File: src/rtl/usb_pkg.sv
// Shared types and defaults for the CRC16 packet arbiter: FSM state encoding,
// packet/length widths and the legal-length window check.
package usb_pkg;

  localparam int unsigned PKT_W       = 100;
  localparam int unsigned LEN_W       = 32;
  localparam int unsigned MIN_LEN_DEF = 9;
  localparam int unsigned MAX_LEN_DEF = 100;

  typedef enum logic [1:0] {
    ST_IDLE = 2'd0,
    ST_LOAD = 2'd1,
    ST_SEND = 2'd2,
    ST_GAP  = 2'd3
  } arb_state_t;

  // Unsigned 32-bit window test; a length of 0 or all-ones is simply out of range.
  function automatic logic len_legal(input logic [LEN_W-1:0] len,
                                     input logic [LEN_W-1:0] lo,
                                     input logic [LEN_W-1:0] hi);
    return (len >= lo) && (len <= hi);
  endfunction

endpackage

File: src/rtl/crc16_rr_arb2.sv
// Two-way round-robin grant logic. The pointer names the preferred requester
// and flips away from whoever was granted whenever a grant is taken.
module crc16_rr_arb2 (
  input  logic       clock,
  input  logic       reset,
  input  logic [1:0] req,
  input  logic       take,
  output logic [1:0] gnt,
  output logic       gnt_idx
);

  logic rr_ptr_reg;

  always_comb begin
    gnt_idx = 1'b0;
    case (req)
      2'b01:   gnt_idx = 1'b0;
      2'b10:   gnt_idx = 1'b1;
      2'b11:   gnt_idx = rr_ptr_reg;
      default: gnt_idx = 1'b0;
    endcase
  end

  always_comb begin
    gnt = 2'b00;
    if (req != 2'b00) begin
      gnt = gnt_idx ? 2'b10 : 2'b01;
    end
  end

  always_ff @(posedge clock) begin
    if (reset) begin
      rr_ptr_reg <= 1'b0;
    end else if (take && (req != 2'b00)) begin
      rr_ptr_reg <= ~gnt_idx;
    end
  end

endmodule

File: src/rtl/crc16_pkt_arbiter.sv
// Arbitrates two packet requesters onto one external CRC16 calculator: latches
// the winner's packet, starts the calculator, and waits for crc_done or a timeout.
module crc16_pkt_arbiter
  import usb_pkg::*;
#(
  parameter int unsigned TIMEOUT_CYCLES = 1024,
  parameter int unsigned MIN_LEN        = MIN_LEN_DEF,
  parameter int unsigned MAX_LEN        = MAX_LEN_DEF
) (
  input  logic             clock,
  input  logic             reset,
  input  logic [1:0]       req,
  input  logic [PKT_W-1:0] req_pkt0,
  input  logic [PKT_W-1:0] req_pkt1,
  input  logic [LEN_W-1:0] req_len0,
  input  logic [LEN_W-1:0] req_len1,
  input  logic             crc_done,
  output logic [1:0]       gnt,
  output logic [PKT_W-1:0] pkt_out,
  output logic [LEN_W-1:0] len_out,
  output logic             pkt_ready,
  output logic [1:0]       done,
  output logic [1:0]       err,
  output logic             busy,
  output logic             owner
);

  localparam int unsigned     TW      = $clog2(TIMEOUT_CYCLES) + 1;
  localparam logic [LEN_W-1:0] MIN_L  = LEN_W'(MIN_LEN);
  localparam logic [LEN_W-1:0] MAX_L  = LEN_W'(MAX_LEN);
  localparam logic [TW-1:0]   TO_LAST = TW'(TIMEOUT_CYCLES - 1);

  arb_state_t       state_reg, state_next;
  logic [PKT_W-1:0] pkt_reg;
  logic [LEN_W-1:0] len_reg;
  logic             owner_reg;
  logic [TW-1:0]    timer_reg;

  logic [1:0]       arb_gnt;
  logic             arb_idx;
  logic [1:0]       len_ok;
  logic [PKT_W-1:0] pkt_in [2];
  logic [LEN_W-1:0] len_in [2];
  logic             in_idle;
  logic             grant_legal;
  logic             timeout_hit;
  logic [1:0]       owner_hot;

  assign pkt_in[0] = req_pkt0;
  assign pkt_in[1] = req_pkt1;
  assign len_in[0] = req_len0;
  assign len_in[1] = req_len1;

  generate
    for (genvar gi = 0; gi < 2; gi++) begin : g_len_chk
      assign len_ok[gi] = len_legal(len_in[gi], MIN_L, MAX_L);
    end
  endgenerate

  assign in_idle     = (state_reg == ST_IDLE);
  assign grant_legal = len_ok[arb_idx];
  assign timeout_hit = (timer_reg == TO_LAST);
  assign owner_hot   = owner_reg ? 2'b10 : 2'b01;

  crc16_rr_arb2 u_arb (
    .clock   (clock),
    .reset   (reset),
    .req     (req),
    .take    (in_idle),
    .gnt     (arb_gnt),
    .gnt_idx (arb_idx)
  );

  always_ff @(posedge clock) begin
    if (reset) begin
      state_reg <= ST_IDLE;
    end else begin
      state_reg <= state_next;
    end
  end

  always_comb begin
    state_next = state_reg;
    case (state_reg)
      ST_IDLE: if (req != 2'b00) state_next = grant_legal ? ST_LOAD : ST_GAP;
      ST_LOAD: state_next = ST_SEND;
      ST_SEND: if (crc_done || timeout_hit) state_next = ST_GAP;
      ST_GAP:  state_next = ST_IDLE;
      default: state_next = ST_IDLE;
    endcase
  end

  // Packet, length and owner are captured on every grant, including rejected ones.
  always_ff @(posedge clock) begin
    if (reset) begin
      pkt_reg   <= '0;
      len_reg   <= '0;
      owner_reg <= 1'b0;
      timer_reg <= '0;
    end else begin
      if (in_idle && (req != 2'b00)) begin
        pkt_reg   <= pkt_in[arb_idx];
        len_reg   <= len_in[arb_idx];
        owner_reg <= arb_idx;
      end
      if (state_reg == ST_LOAD) begin
        timer_reg <= '0;
      end else if ((state_reg == ST_SEND) && (timer_reg != '1)) begin
        timer_reg <= timer_reg + 1'b1;
      end
    end
  end

  // Pulses are suppressed while reset is held so an aborted packet reports nothing.
  always_comb begin
    gnt       = 2'b00;
    err       = 2'b00;
    done      = 2'b00;
    pkt_ready = 1'b0;
    busy      = 1'b0;
    if (!reset) begin
      busy = !in_idle;
      case (state_reg)
        ST_IDLE: begin
          gnt = arb_gnt;
          if ((req != 2'b00) && !grant_legal) err = arb_gnt;
        end
        ST_LOAD: pkt_ready = 1'b1;
        ST_SEND: begin
          if (crc_done)         done = owner_hot;
          else if (timeout_hit) err  = owner_hot;
        end
        default: ;
      endcase
    end
  end

  assign pkt_out = pkt_reg;
  assign len_out = len_reg;
  assign owner   = owner_reg;

endmodule

File: config.mk
export PLATFORM = ihp-sg13g2
export DESIGN_NAME = crc16_pkt_arbiter
export DESIGN_NICKNAME = d
export VERILOG_FILES = /design/src/rtl/usb_pkg.sv /design/src/rtl/crc16_rr_arb2.sv /design/src/rtl/crc16_pkt_arbiter.sv
export SDC_FILE = /design/constraint.sdc
export NUM_CORES = 1
export LEC_CHECK = 0
export BUFFER_PORTS_ARGS = -buffer_cell sg13g2_buf_2
export CELL_PAD_IN_SITES_DETAIL_PLACEMENT = 1
export CELL_PAD_IN_SITES_GLOBAL_PLACEMENT = 2
export CORE_MARGIN = 20
export CORE_UTILIZATION = 26
export DETAILED_ROUTE_END_ITERATION = 10
export MAX_ROUTING_LAYER = Metal4
export PLACE_DENSITY = 0.82
export SYNTH_ARGS = -nofsm -noshare
export SYNTH_HDL_FRONTEND = slang
export SYNTH_SLANG_ARGS = --single-unit
File: constraint.sdc
create_clock -name clock -period 1.3 [get_ports clock]
set_input_delay 0.26 -clock clock [delete_from_list [all_inputs] [get_ports clock]]
set_output_delay 0.26 -clock clock [all_outputs]
set_load 0.005 [all_outputs]
; ---- Word level (Yosys, flattened, before mapping)
; Index checks and enable logic that the tools add are counted.
[classes]
n_addsub = 1
n_mul = 0
div_mod_pow = 0
order_cmp = 6
n_eq_ne = 9
n_shift = 0
mux = 29
bitwise_logic = 2
reduce_logical = 12
[op_table]
columns = cell, count
row1 = 100-bit 2-to-1 mux, 3
row2 = 32-bit 2-to-1 mux, 3
row3 = 32-bit by 4-bit >= comparator with 1-bit output (second input constant), 2
row4 = 32-bit by 7-bit less-or-equal comparator with 1-bit output (second input constant), 2
row5 = 2-bit 2-to-1 mux, 15
row6 = 11-bit by 1-bit adder with 11-bit output (second input constant), 1
row7 = 11-bit by 10-bit == test with 1-bit output (second input constant), 1
row8 = 11-bit inequality test (second input constant), 1
row9 = 2-bit == test (second input constant), 4
row10 = 2-bit case mux with 4 select lines, 1
row11 = 1-bit logical AND, 5
row12 = 1-bit 2-to-1 mux, 5
row13 = 2-bit case mux with 2 select lines, 1
row14 = 2-bit by 1-bit == test with 1-bit output (second input constant), 1
row15 = 2-bit >= comparator (second input constant), 1
row16 = 1-bit logical NOT, 2
row17 = 2-bit logical NOT, 1
row18 = 1-bit by 2-bit less-than comparator with 1-bit output (second input constant), 1
row19 = 2-bit by 1-bit inequality test with 1-bit output (second input constant), 1
row20 = 2-bit inequality test (second input constant), 1
row21 = 1-bit inverter with 2-bit output, 1
row22 = 1-bit case mux with 2 select lines, 1
row23 = 2-bit AND reduction, 1
row24 = 2-bit nonzero test, 1
row25 = 3 further kinds, 3
[totals]
ff_bits = 147
latch_bits = 0
ramBits = 0
mem_bits_ro = 0
inputBits = 269
output_inout_bits = 141
word_cells = 65
mem_count = 0

; ---- Longest topological paths before layout
; Gate-level depths: netlist of run 1.
[depth]
word_depth = 9
ltp_mapped = 10
mapped_depth_nobuf = 5

; ---- Cells and area by module
; From an unflattened synthesis of run 1, not the netlist that was laid out.
[unflattened]
hier_cells = 1023
area_unflattened_um2 = 14709.3
[modules_own_cells]
columns = module, instances, cells_per_inst, area_each_um2, seq_area_each_um2
row1 = crc16_pkt_arbiter, 1, 1012, 14576.9, 7152.4
row2 = crc16_rr_arb2, 1, 11, 132.5, 49.0

; ---- Least setup slack after synthesis of run 1
; OpenSTA, ideal clock, no wires.
[synth_path]
path_kind = register to register
startpoint = register state_reg[1]
endpoint = register len_reg[0], in the netlist len_out[0]
setup_time_ns = 0.117
t_arrival_ns = 1.095
required_ns = 1.183
path_slack_ns = 0.088
stages_incl_launch_ff = 11
n_path_buf = 5
synth_period_minus_slack_ns = 1.212
cell_sequence = dfrbpq_1 buf_4 or2_1 buf_4 nor3_2 nor2b_2 buf_8 buf_16 buf_16 a22oi_1 nand2_1
[synth_between]
elab_chain_len = 2
[synth_lines]
columns = element, line_no
row1 = "start, declared", crc16_pkt_arbiter.sv:33  ; arb_state_t state_reg, state_next;
row2 = "start signal, assigned", crc16_pkt_arbiter.sv:78  ; state_reg <= state_next;
row3 = 2-bit logical NOT, crc16_pkt_arbiter.sv:60  ; assign in_idle = (state_reg == ST_IDLE);
row4 = 1-bit logical AND, crc16_pkt_arbiter.sv:101  ; if (in_idle && (req != 2'b00)) begin
row5 = "end signal, assigned", crc16_pkt_arbiter.sv:103  ; len_reg <= len_in[arb_idx];
row6 = "end, declared", crc16_pkt_arbiter.sv:35  ; logic [LEN_W-1:0] len_reg;
; No other way between the ends.
; A chain may end at the register's enable or synchronous reset.

; ---- Worst setup path in the final report of run 1
[layout_path]
startpoint = input req_len0[22]
endpoint = output err[0]
[layout_between]
elab_chain_len = 9
elab_cells_between_ends = 10
cone_classes = order compare: 2 / mux: 5 / reduce/logical: 3
[layout_lines]
columns = element, line_no
row1 = "start, declared", crc16_pkt_arbiter.sv:15  ; input logic [LEN_W-1:0] req_len0,
row2 = 32-bit by 4-bit >= comparator with 1-bit output or 32-bit by 7-bit less-or-equal comparator with 1-bit output (tied branches), usb_pkg.sv:21  ; return (len >= lo) && (len <= hi);
row3 = 1-bit logical AND (*), usb_pkg.sv:21
row4 = 1-bit 2-to-1 mux (implied by the code) (*) (2 in series), crc16_pkt_arbiter.sv:61  ; assign grant_legal = len_ok[arb_idx];
row5 = 1-bit logical NOT (*), crc16_pkt_arbiter.sv:126  ; if ((req != 2'b00) && !grant_legal) err = arb_gnt;
row6 = 1-bit logical AND (*), crc16_pkt_arbiter.sv:126
row7 = 2-bit 2-to-1 mux (*), crc16_pkt_arbiter.sv:126
row8 = 2-bit case mux with 2 select lines (*), crc16_pkt_arbiter.sv:123  ; case (state_reg)
row9 = 2-bit 2-to-1 mux (*), crc16_pkt_arbiter.sv:121  ; if (!reset) begin
row10 = "end, declared", crc16_pkt_arbiter.sv:23  ; output logic [1:0] err,
; Mark *: on every way between the ends. The rest lies on a longest branch, timed or not. The select of a mux whose other input is x is not followed.

==> results of run 1 <==
[synthesized netlist by cell type, drive strengths merged]
cell type,number,area share (%)
tiehi,1,0.057
nand3,4,0.29
a21o,3,0.30
xnor2,7,0.80
inv,9,0.39
nor3,17,1.4
nand4,4,0.34
dfrbpq,147,57
or2,2,0.14
a21oi,11,0.79
and3,1,0.10
mux2,1,0.14
and2,1,0.072
a22oi,131,11
or3,3,0.30
nand2,264,15
nand2b,4,0.29
nor4,19,1.6
nor2b,6,0.46
o21ai,13,0.93
buf,53,6.7
nor2,23,1.3
or4,1,0.11
a221oi,1,0.11
[tightest hold or removal path: cells and delay by family]
kind | cells | cell delay [ps]
AO/OA/AOI/OAI | 1 | 40
buffers and inverters | 1 | 60
AND/OR/NAND/NOR | 1 | 30
[power groups by stage]
stage                     combinational [W]  sequential, W  clock (W)
final                               0.00165        0.00680    0.00537
after global routing                0.00181        0.00683    0.00573
after CTS                           0.00156        0.00680    0.00549
after detailed placement            0.00153        0.00685          0
after global placement              0.00151        0.00683          0
after floorplan                    0.000516        0.00683          0
[path summary, 6_finish.rpt]
check | startpoint | to | slack [ps] | cells after the start
worst min-delay path | req_pkt0[40] | pkt_out[40]$_SDFFE_PP0P_ | 60 | 3
worst max register to register | state_reg[0]$_SDFFE_PP0P_ | len_out[11]$_SDFFE_PP0P_ | 50 | 10
worst max-delay path | req_len0[22] | err[0] | -260 | 8
worst min register to register | pkt_out[89]$_SDFFE_PP0P_ | pkt_out[89]$_SDFFE_PP0P_ | 280 | 2
[area by class of cell]
cell class                      instances  area (um^2)  share of cell area (%)
Sequential cell                       147         7207                   34.44
Clock inverter                         13        70.76                  0.3381
Timing Repair Buffer                  591         6338                   30.28
Clock buffer                           49         1504                   7.187
Multi-Input combinational cell        516         4690                   22.41
Inverter                                9        50.80                  0.2428
Tie cell                              147         1067                   5.098
[cell usage in the layout (no fill, tap or decap), drive strengths merged, types with 6 or more instances in the layout]
| master | n |
|---|---|
| a22oi | 131 |
| nor2b | 6 |
| nor3 | 17 |
| nand2 | 264 |
| nor2 | 23 |
| dfrbpq | 147 |
| buf | 640 |
| nor4 | 19 |
| xnor2 | 7 |
| o21ai | 13 |
| tiehi | 147 |
| a21oi | 11 |
| inv | 22 |
[per-stage QoR]
step / worst slack (ps) / TNS, ps / power (W)
final: -258.0 / -753.7 / 0.01381
after global placement: -382.7 / -5783 / 0.008346
after floorplan: 87.70 / 0 / 0.007346
after detailed placement: -443.1 / -10390 / 0.008381
after global routing: -379.6 / -1381 / 0.01437
after CTS: -295.5 / -1131 / 0.01385
[kinds of logic after synthesis]
logic type	after synthesis	synth area share, %
other	1	0.05737
buffers and inverters	62	7.100
and+or+nand+nor	349	21.60
muxes	1	0.1434
DFF	147	56.93
AOI/OAI and AO/OA	159	13.37
xor gates and xnor gates	7	0.8032
[metal layers]
metal / vias to the layer above / wire [um]
Metal5: - / 0
Metal2: 3471 / 24700
Metal4: 0 / 926
Metal1: 3988 / -
Metal3: 101 / 20060
[what timing repair did]
action,CTS,global route
hold endpoints to repair,0,0
setup endpoints to repair,6,86
gates cloned,0,0
resized for setup,22,53
setup buffers,9,18
pin swaps,10,30
==> metrics.yaml, run 1 <==
run_status:
  status: "complete, but fails checks"
  violations: "max-fanout violations, negative setup slack"
placed_design:
  dp_hpwl_um: 38320
  place.gp.congestion: 0.7613
  port_buffers: 409
  place_inst: 1387
  place_area_mm2: 0.01845
pwr:
  p_sw_share_pct: 18.79
  powerDensity_mw_per_mm2: 660.1
  p_sw_w: 0.002596
  p_seq_share_pct: 49.2
  p_comb_share_pct: 11.9
  cellInternalPower_w: 0.01122
  ir_drop_uv: 21140
  pwr-share-clk_pct: 38.9
  power.leakage_nw: 1678
floorplan:
  die_w_um: 260.6
  die-area_mm2: 0.06793
  n_tap_cell: 0
  io-pin-count: 410
  die_y_um: 260.6
  rows: 57
  initial_core_util_pct: 26.66
  coreArea_mm2: 0.04747
synth:
  synthCells: 726
  syn_avg_cell_area_um2: 17.43
  synth-seq-cells: 147
  synth_warnings: 1
  yosysSeqAreaShare_pct: 56.93
  netlist-cell-type-count: 30
  synth_area_mm2: 0.01266
clock_network:
  cts_sinks: 147
  clk_pin_slew_ps: 30
  root_buffer: "buf_8"
  clock_latency_ps: 370
  cts.path.max_buffers: 3
  htree_levels: 5
  cts_hold_buf: 0
  cts_tree: "built"
  numCtsBuffers: 49
final_layout:
  final_area_mm2: 0.02093
  largest_reg_flops: 100
  final_cells: 1472
  syn_to_final_growth_pct: 65.36
  diodes: 0
  nets: 1730
  fillers: 3404
  post-route-util_pct: 44.09
  layout-drive-gt1-share_pct: 38.72
grt:
  antenna_found_initial: 0
  grt_pass1_wl_um: 64890
  grt.busiest_layer: "Metal2"
  grt_max_degree: 17
  first_global_vias: 8333
  gr-usage-all-layers_pct: 11.89
  grt_use_metal2_pct: 21.06
  use_metal3_pct: 13.76
  use_metal4_pct: 0.3165
  grt_overflow_total: 0
routing:
  drc: 0
  wl_per_cell_um: 31.04
  routed_wirelength_um: 45690
  ant_nets: 0
  drt-pass1-iter-count: 4
  drt_iter0_drc: 369
  viasPerCell: 5.136
  vias: 7560
timing:
  max_freq_ghz: 0.6418
  worst_slack_ps: -258.0
  rsz0062_at_grt: "true"
  drv_fanout: 1
  tightest_slew_ps: 267.0
  hold_viol: 0
  timing.final.crit_share_pct: 119.8
  whs_ps: 57.78
  maxSlewHeadroom_pct: 89.35
  maxSlewViolCount: 0
  finalSetupViolations: 4
  period_minus_slack_ps: 1558
  skew_ps: 5.147
critical_path:
  cp_top_family: "simple AND/OR/NAND/NOR gates"
  cp.required_ps: 1040
  crit_fanout: 2
  crit_type: "in -> out"
  crit_arrival_ps: 1300
  path_buf_inv: 3
  crit_top_cell: "buf_2"
  crit_path_max_incr_delay_ps: 260
  critical_path.startpoint_type: "input port"
  cp_slowest_cell: "or4_1"
  cp_cell_sequence: "buf_8, nor4_2, buf_2, nand4_1, or4_1, o21ai_1, nand2_1, buf_2"
  cp-end-kind: "output pin"
hold_path:
  hold_path.class: "in -> reg"
flow_run:
  max_cap_violations: 0
(Power assumes the default switching activity.)
==> inputs of run 2 (changes only) <==
--- a/config.mk
+++ b/config.mk
@@ -5,14 +5,15 @@
 export SDC_FILE = /design/constraint.sdc
 export NUM_CORES = 1
 export LEC_CHECK = 0
+export ABC_AREA = 1
 export BUFFER_PORTS_ARGS = -buffer_cell sg13g2_buf_2
 export CELL_PAD_IN_SITES_DETAIL_PLACEMENT = 1
 export CELL_PAD_IN_SITES_GLOBAL_PLACEMENT = 2
 export CORE_MARGIN = 20
-export CORE_UTILIZATION = 26
+export CORE_UTILIZATION = 25
 export DETAILED_ROUTE_END_ITERATION = 10
 export MAX_ROUTING_LAYER = Metal4
-export PLACE_DENSITY = 0.82
+export PLACE_DENSITY = 0.8
 export SYNTH_ARGS = -nofsm -noshare
 export SYNTH_HDL_FRONTEND = slang
 export SYNTH_SLANG_ARGS = --single-unit
==> run 2 against run 1 <==
Net effect:
- the run still ends with max-fanout violations, negative setup slack unresolved
- highest routed layer unchanged
- critical endpoint unchanged
- largest power group unchanged
- wire length rose by 11%
- worst hold slack got worse by 4.6 ps
- power increased by 4.9%
- critical path depth increased by 2
==> metrics.yaml, run 2 <==
timing:
  worst_slack_ps: -462.4
  timing.final.crit_share_pct: 135.6
  tightest_slew_ps: 220.7
  skew_ps: 8.416
  period_minus_slack_ps: 1762
  drv_fanout: 1
  rsz0062_at_grt: "true"
  hold_viol: 0
  maxSlewHeadroom_pct: 91.20
  whs_ps: 53.21
  maxSlewViolCount: 0
  max_freq_ghz: 0.5674
  finalSetupViolations: 24
critical_path:
  crit_top_cell: "nand3_1"
  cp.required_ps: 1040
  startpoint: "timer_reg[0]$_SDFFE_PP0P_"
  critical_path.startpoint_type: "flip-flop"
  crit_type: "reg -> out"
  cp_cell_sequence: "nand2_2, nor3_2, nand3_1, nor2b_2, nand3_1, buf_1, inv_2, nand4_1, nand2b_1, buf_2"
  crit_arrival_ps: 1500
  crit_path_max_incr_delay_ps: 190
  reg2reg_from: "timer_reg[0]$_SDFFE_PP0P_"
  crit_fanout: 3
  cp_slowest_cell: "dfrbpq_2"
  cp-end-kind: "output pin"
synth:
  synth_commonest_cells: "nand2_1, dfrbpq_1, a22oi_1"
  synth_warnings: 1
  synthCells: 796
  syn_avg_cell_area_um2: 16.17
  ys.flop_type: "dfrbpq_1"
  yosysSeqAreaShare_pct: 55.97
  synth-seq-cells: 147
  synthTopCellsByArea: "dfrbpq_1, a22oi_1, nand2_1"
  synth.top_cell.area_share_pct: 55.97
  synth_area_mm2: 0.01287
  yosysMostFrequentCell: "nand2_1"
  yosysTopAreaCell: "dfrbpq_1"
  netlist-cell-type-count: 27
clock_network:
  htree_levels: 5
  clk_pin_slew_ps: 30
  root_buffer: "buf_8"
  cts.path.max_buffers: 3
  cts_sinks: 147
  cts_hold_buf: 0
  clock_latency_ps: 370
  numCtsBuffers: 49
  cts_tree: "built"
routing:
  vias: 8281
  metal3_length_um: 24560
  wl_per_cell_um: 32.48
  drt-metal2-wl_um: 25740
  ant_nets: 0
  routed-wl-metal4_um: 465
  viasPerCell: 5.298
  drt_iter0_drc: 337
  drc: 0
  routed_wirelength_um: 50770
  drt-pass1-iter-count: 5
final_layout:
  diodes: 0
  nets: 1821
  final_cells: 1563
  largest_reg_flops: 100
  fillers: 3607
  mostFrequentLayoutCells: "buf_2, tiehi, dfrbpq_1"
  final_area_mm2: 0.02167
  layout-drive-gt1-share_pct: 40.44
  final_common_cell: "buf_2"
  post-route-util_pct: 42.89
  syn_to_final_growth_pct: 68.38
run_status:
  status: "complete, but fails checks"
  violations: "max-fanout violations, negative setup slack"
floorplan:
  n_tap_cell: 0
  rows: 59
  io-pin-count: 410
  die-area_mm2: 0.07124
  die_y_um: 266.9
  die_w_um: 266.9
  initial_core_util_pct: 25.47
  coreArea_mm2: 0.05053
placed_design:
  place.gp.congestion: 0.8056
  post-place-ws_ps: -170.1
  place_inst: 1453
  port_buffers: 409
  place_area_mm2: 0.01891
  dp_hpwl_um: 41150
hold_path:
  hold_path.class: "in -> reg"
  hp-start: "req_pkt0[86]"
grt:
  gr-usage-all-layers_pct: 12.69
  grt_overflow_total: 0
  grt_pass1_wl_um: 73140
  grt_max_degree: 17
  first_global_vias: 9385
  antenna_found_initial: 0
pwr:
  ir_drop_uv: 9357
  powerDensity_mw_per_mm2: 668.8
  power.leakage_nw: 1819
flow_run:
  max_cap_violations: 0
[run 2: kinds of logic after synthesis]
kind of cell | synth area share (%)
AO/OA/AOI/OAI | 21.95
XOR/XNOR | 0.6769
buffers and inverters | 5.373
flip-flops | 55.97
other | 0.05641
AND/OR/NAND/NOR | 15.98
[run 2: path summary, 6_finish.rpt]
path | slack, ps | end | cells past startpoint
hold / removal | 50 | pkt_out[86]$_SDFFE_PP0P_ | 3
hold reg to reg | 310 | timer_reg[5]$_SDFFE_PP0P_ | 2
setup / recovery | -460 | err[0] | 10
setup reg to reg | -180 | state_reg[0]$_SDFFE_PP0P_ | 14
[run 2: layout make-up]
cell class	count	area, um^2	share of cell area [%]
Tie cell	147	1067	4.923
Sequential cell	147	7209	33.26
Inverter	29	203.2	0.9376
Clock inverter	13	70.76	0.3265
Clock buffer	49	1504	6.940
Timing Repair Buffer	620	6396	29.51
Multi-Input combinational cell	558	5224	24.10
[run 2: through the flow]
stage	power (W)	setup TNS (ps)
finish	0.01449	-2214
floorplan	0.007594	0
detailed placement	0.008854	-1469
CTS	0.01437	-4690
global route	0.01506	-10970
global placement	0.008820	-897.6
[run 2: what timing repair did]
item / CTS / global route
pin swaps: 8 / 19
setup buffers: 58 / 22
gates resized for setup: 18 / 128
setup endpoints to repair: 10 / 118
[run 2: layer usage]
metal / track usage, % / up-vias / share of wire [%]
Metal1: - / 4284 / -
Metal3: 16.00 / 91 / 48
Metal4: 0.04215 / 0 / 0.92
Metal5: - / - / 0
Metal2: 21.11 / 3906 / 51
[run 2: worst max-delay path, delay by kind of cell, from the launching register on]
family | cells | cell delay [ps]
buffers and inverters | 3 | 240
DFF | 1 | 190
and+or+nand+nor | 7 | 700
[run 2: power breakdown]
part	internal (W)	switching (W)	total, W
logic	0.00113	0.00109	0.00222
clock network	0.00368	0.00172	0.00540
registers	0.00671	0.000159	0.00687
==> inputs of run 3 (changes only) <==
--- a/config.mk
+++ b/config.mk
@@ -7,13 +7,14 @@
 export LEC_CHECK = 0
 export ABC_AREA = 1
 export BUFFER_PORTS_ARGS = -buffer_cell sg13g2_buf_2
-export CELL_PAD_IN_SITES_DETAIL_PLACEMENT = 1
-export CELL_PAD_IN_SITES_GLOBAL_PLACEMENT = 2
+export CELL_PAD_IN_SITES_DETAIL_PLACEMENT = 0
+export CELL_PAD_IN_SITES_GLOBAL_PLACEMENT = 1
+export CORE_ASPECT_RATIO = 1.1
 export CORE_MARGIN = 20
-export CORE_UTILIZATION = 25
+export CORE_UTILIZATION = 35
 export DETAILED_ROUTE_END_ITERATION = 10
 export MAX_ROUTING_LAYER = Metal4
-export PLACE_DENSITY = 0.8
+export PLACE_DENSITY = 0.85
 export SYNTH_ARGS = -nofsm -noshare
 export SYNTH_HDL_FRONTEND = slang
 export SYNTH_SLANG_ARGS = --single-unit
==> constraint.sdc (replaced) <==
create_clock -name clock -period 2 [get_ports clock]
set_input_delay 0.4 -clock clock [delete_from_list [all_inputs] [get_ports clock]]
set_output_delay 0.4 -clock clock [all_outputs]
set_load 0.005 [all_outputs]
==> run 3 against run 2 <==
Net effect:
- wire length decreased by 15%
- die area fell by 25%
- first-iteration DRC count up 18%
- clock power decreased by 36%
- sequential share of layout area up 3.7 points
- flip-flop and latch count unchanged
- highest routed layer unchanged
- clock skew is 19 ps higher
- the run still ends with max-fanout violations, negative setup slack unresolved
- power shrank 38%
- cell count decreased by 6.6%
==> metrics.yaml, run 3 (same netlist as run 2, synthesis figures left out) <==
run_status:
  status: "complete, but fails checks"
  violations: "max-fanout violations, negative setup slack"
flow_run:
  max_cap_violations: 0
clock_network:
  cts_sinks: 147
  root_buffer: "buf_8"
  cts_tree: "built"
  numCtsBuffers: 49
  clock_latency_ps: 390
  htree_levels: 5
  cts.path.max_buffers: 3
  clk_pin_slew_ps: 30
  cts_hold_buf: 0
grt:
  antenna_found_initial: 0
  first_global_vias: 8015
  grt_overflow_total: 0
  gr-usage-all-layers_pct: 13.97
  grt_pass1_wl_um: 60380
  grt_max_degree: 17
final_layout:
  syn_to_final_growth_pct: 51.52
  layout-drive-gt1-share_pct: 33.01
  final_cells: 1460
  mostFrequentLayoutCells: "buf_2, nand2_1, tiehi"
  final_common_cell: "buf_2"
  diodes: 0
  nets: 1718
  largest_reg_flops: 100
  regArea_mm2: 0.007205
  multi_input_area_mm2: 0.004975
  post-route-util_pct: 54.40
  fillers: 2117
  final_area_mm2: 0.01950
routing:
  drt_iter0_drc: 396
  wl_per_cell_um: 29.43
  drc: 0
  drt-pass1-iter-count: 4
  viasPerCell: 5.347
  vias: 7806
  ant_nets: 0
  routed_wirelength_um: 42970
floorplan:
  io-pin-count: 410
  coreArea_mm2: 0.03585
  die-area_mm2: 0.05373
  initial_core_util_pct: 35.90
  rows: 52
  die_w_um: 222.8
  die_y_um: 241.1
  n_tap_cell: 0
timing:
  fin_tns_setup_ps: -10.23
  finalSetupViolations: 1
  skew_ps: 27.06
  rsz0062_at_grt: "true"
  timing.final.crit_share_pct: 100.5
  period_minus_slack_ps: 2010
  max_freq_ghz: 0.4975
  maxSlewHeadroom_pct: 89.90
  maxSlewViolCount: 0
  drv_fanout: 1
  hold_viol: 0
  worst_slack_ps: -10.23
  tightest_slew_ps: 253.2
placed_design:
  port_buffers: 409
  place_area_mm2: 0.01779
  dp_hpwl_um: 35800
  place_inst: 1381
  place.gp.congestion: 0.8018
critical_path:
  crit_type: "reg -> reg"
  crit_arrival_ps: 2280
  critical_path.startpoint_type: "flip-flop"
  cp-end-kind: "flip-flop"
  cp.required_ps: 2270
  crit_fanout: 6
pwr:
  powerDensity_mw_per_mm2: 461.7
  ir_drop_uv: 6445
  power.leakage_nw: 1131
hold_path:
  hold_path.class: "in -> reg"
## run 3: cell types whose count changed in the layout (fill, tap and decap cells not counted), sizes merged
cell / previous run / this run
buf: 669 / 566
## run 3: cell type report
| type | count | area share, % |
|---|---|---|
| Timing Repair Buffer | 517 | 23.11 |
| Clock inverter | 13 | 0.3628 |
| Clock buffer | 49 | 7.712 |
| Multi-Input combinational cell | 558 | 25.51 |
| Tie cell | 147 | 5.470 |
| Inverter | 29 | 0.8931 |
| Sequential cell | 147 | 36.94 |
## run 3: worst max-delay path, stage by stage, from the launching register on
cell	delay (ps)
dfrbpq_2	190
nand2_2	70
nor3_2	160
nand3_1	170
nor2b_2	80
buf_1	80
buf_1	70
buf_1	70
buf_1	80
buf_1	80
buf_1	70
buf_1	70
buf_1	70
buf_1	80
nand3_1	200
buf_1	180
nand3_1	60
nand2_1	60
nor2_1	60
## run 3: timing repair
item,4_1_cts,5_1_grt
pin swaps,1,3
resized for setup,0,6
setup endpoints to repair,1,2
setup buffers,1,16
## run 3: worst paths after layout
kind,to,from,slack [ps],cells past startpoint
worst min-delay path,pkt_out[5]$_SDFFE_PP0P_,req_pkt0[5],180,3
worst max register to register,timer_reg[5]$_SDFFE_PP0P_,timer_reg[1]$_SDFFE_PP0P_,-10,18
worst min register to register,u_arb.rr_ptr_reg$_SDFFE_PP0P_,u_arb.rr_ptr_reg$_SDFFE_PP0P_,300,2
worst max-delay path,timer_reg[5]$_SDFFE_PP0P_,timer_reg[1]$_SDFFE_PP0P_,-10,18
## run 3: power by group
group	total [W]	internal, W	switching (W)
registers	0.00447	0.00436	0.000101
clock network	0.00347	0.00239	0.00108
logic	0.00107	0.000473	0.000593
## run 3: metrics by stage
| step | setup slack [ps] | total power (W) | hold WS [ps] |
|---|---|---|---|
| 4_1_cts | 4.987 | 0.009033 | 160.2 |
| 6_report | -10.23 | 0.009005 | 180.1 |
| 2_1_floorplan | 619.4 | 0.004936 | 275.9 |
| 5_1_grt | -120.3 | 0.009322 | 105.8 |
| 3_5_place_dp | 264.6 | 0.005555 | 295.4 |
| 3_3_place_gp | 315.6 | 0.005538 | 291.4 |
## run 3: routing by layer
| metal | wire length (um) | track usage [%] |
|---|---|---|
| Metal2 | 21550 | 23.78 |
| Metal3 | 20010 | 16.92 |
| Metal4 | 1404 | 0.4933 |
| Metal5 | 0 | - |
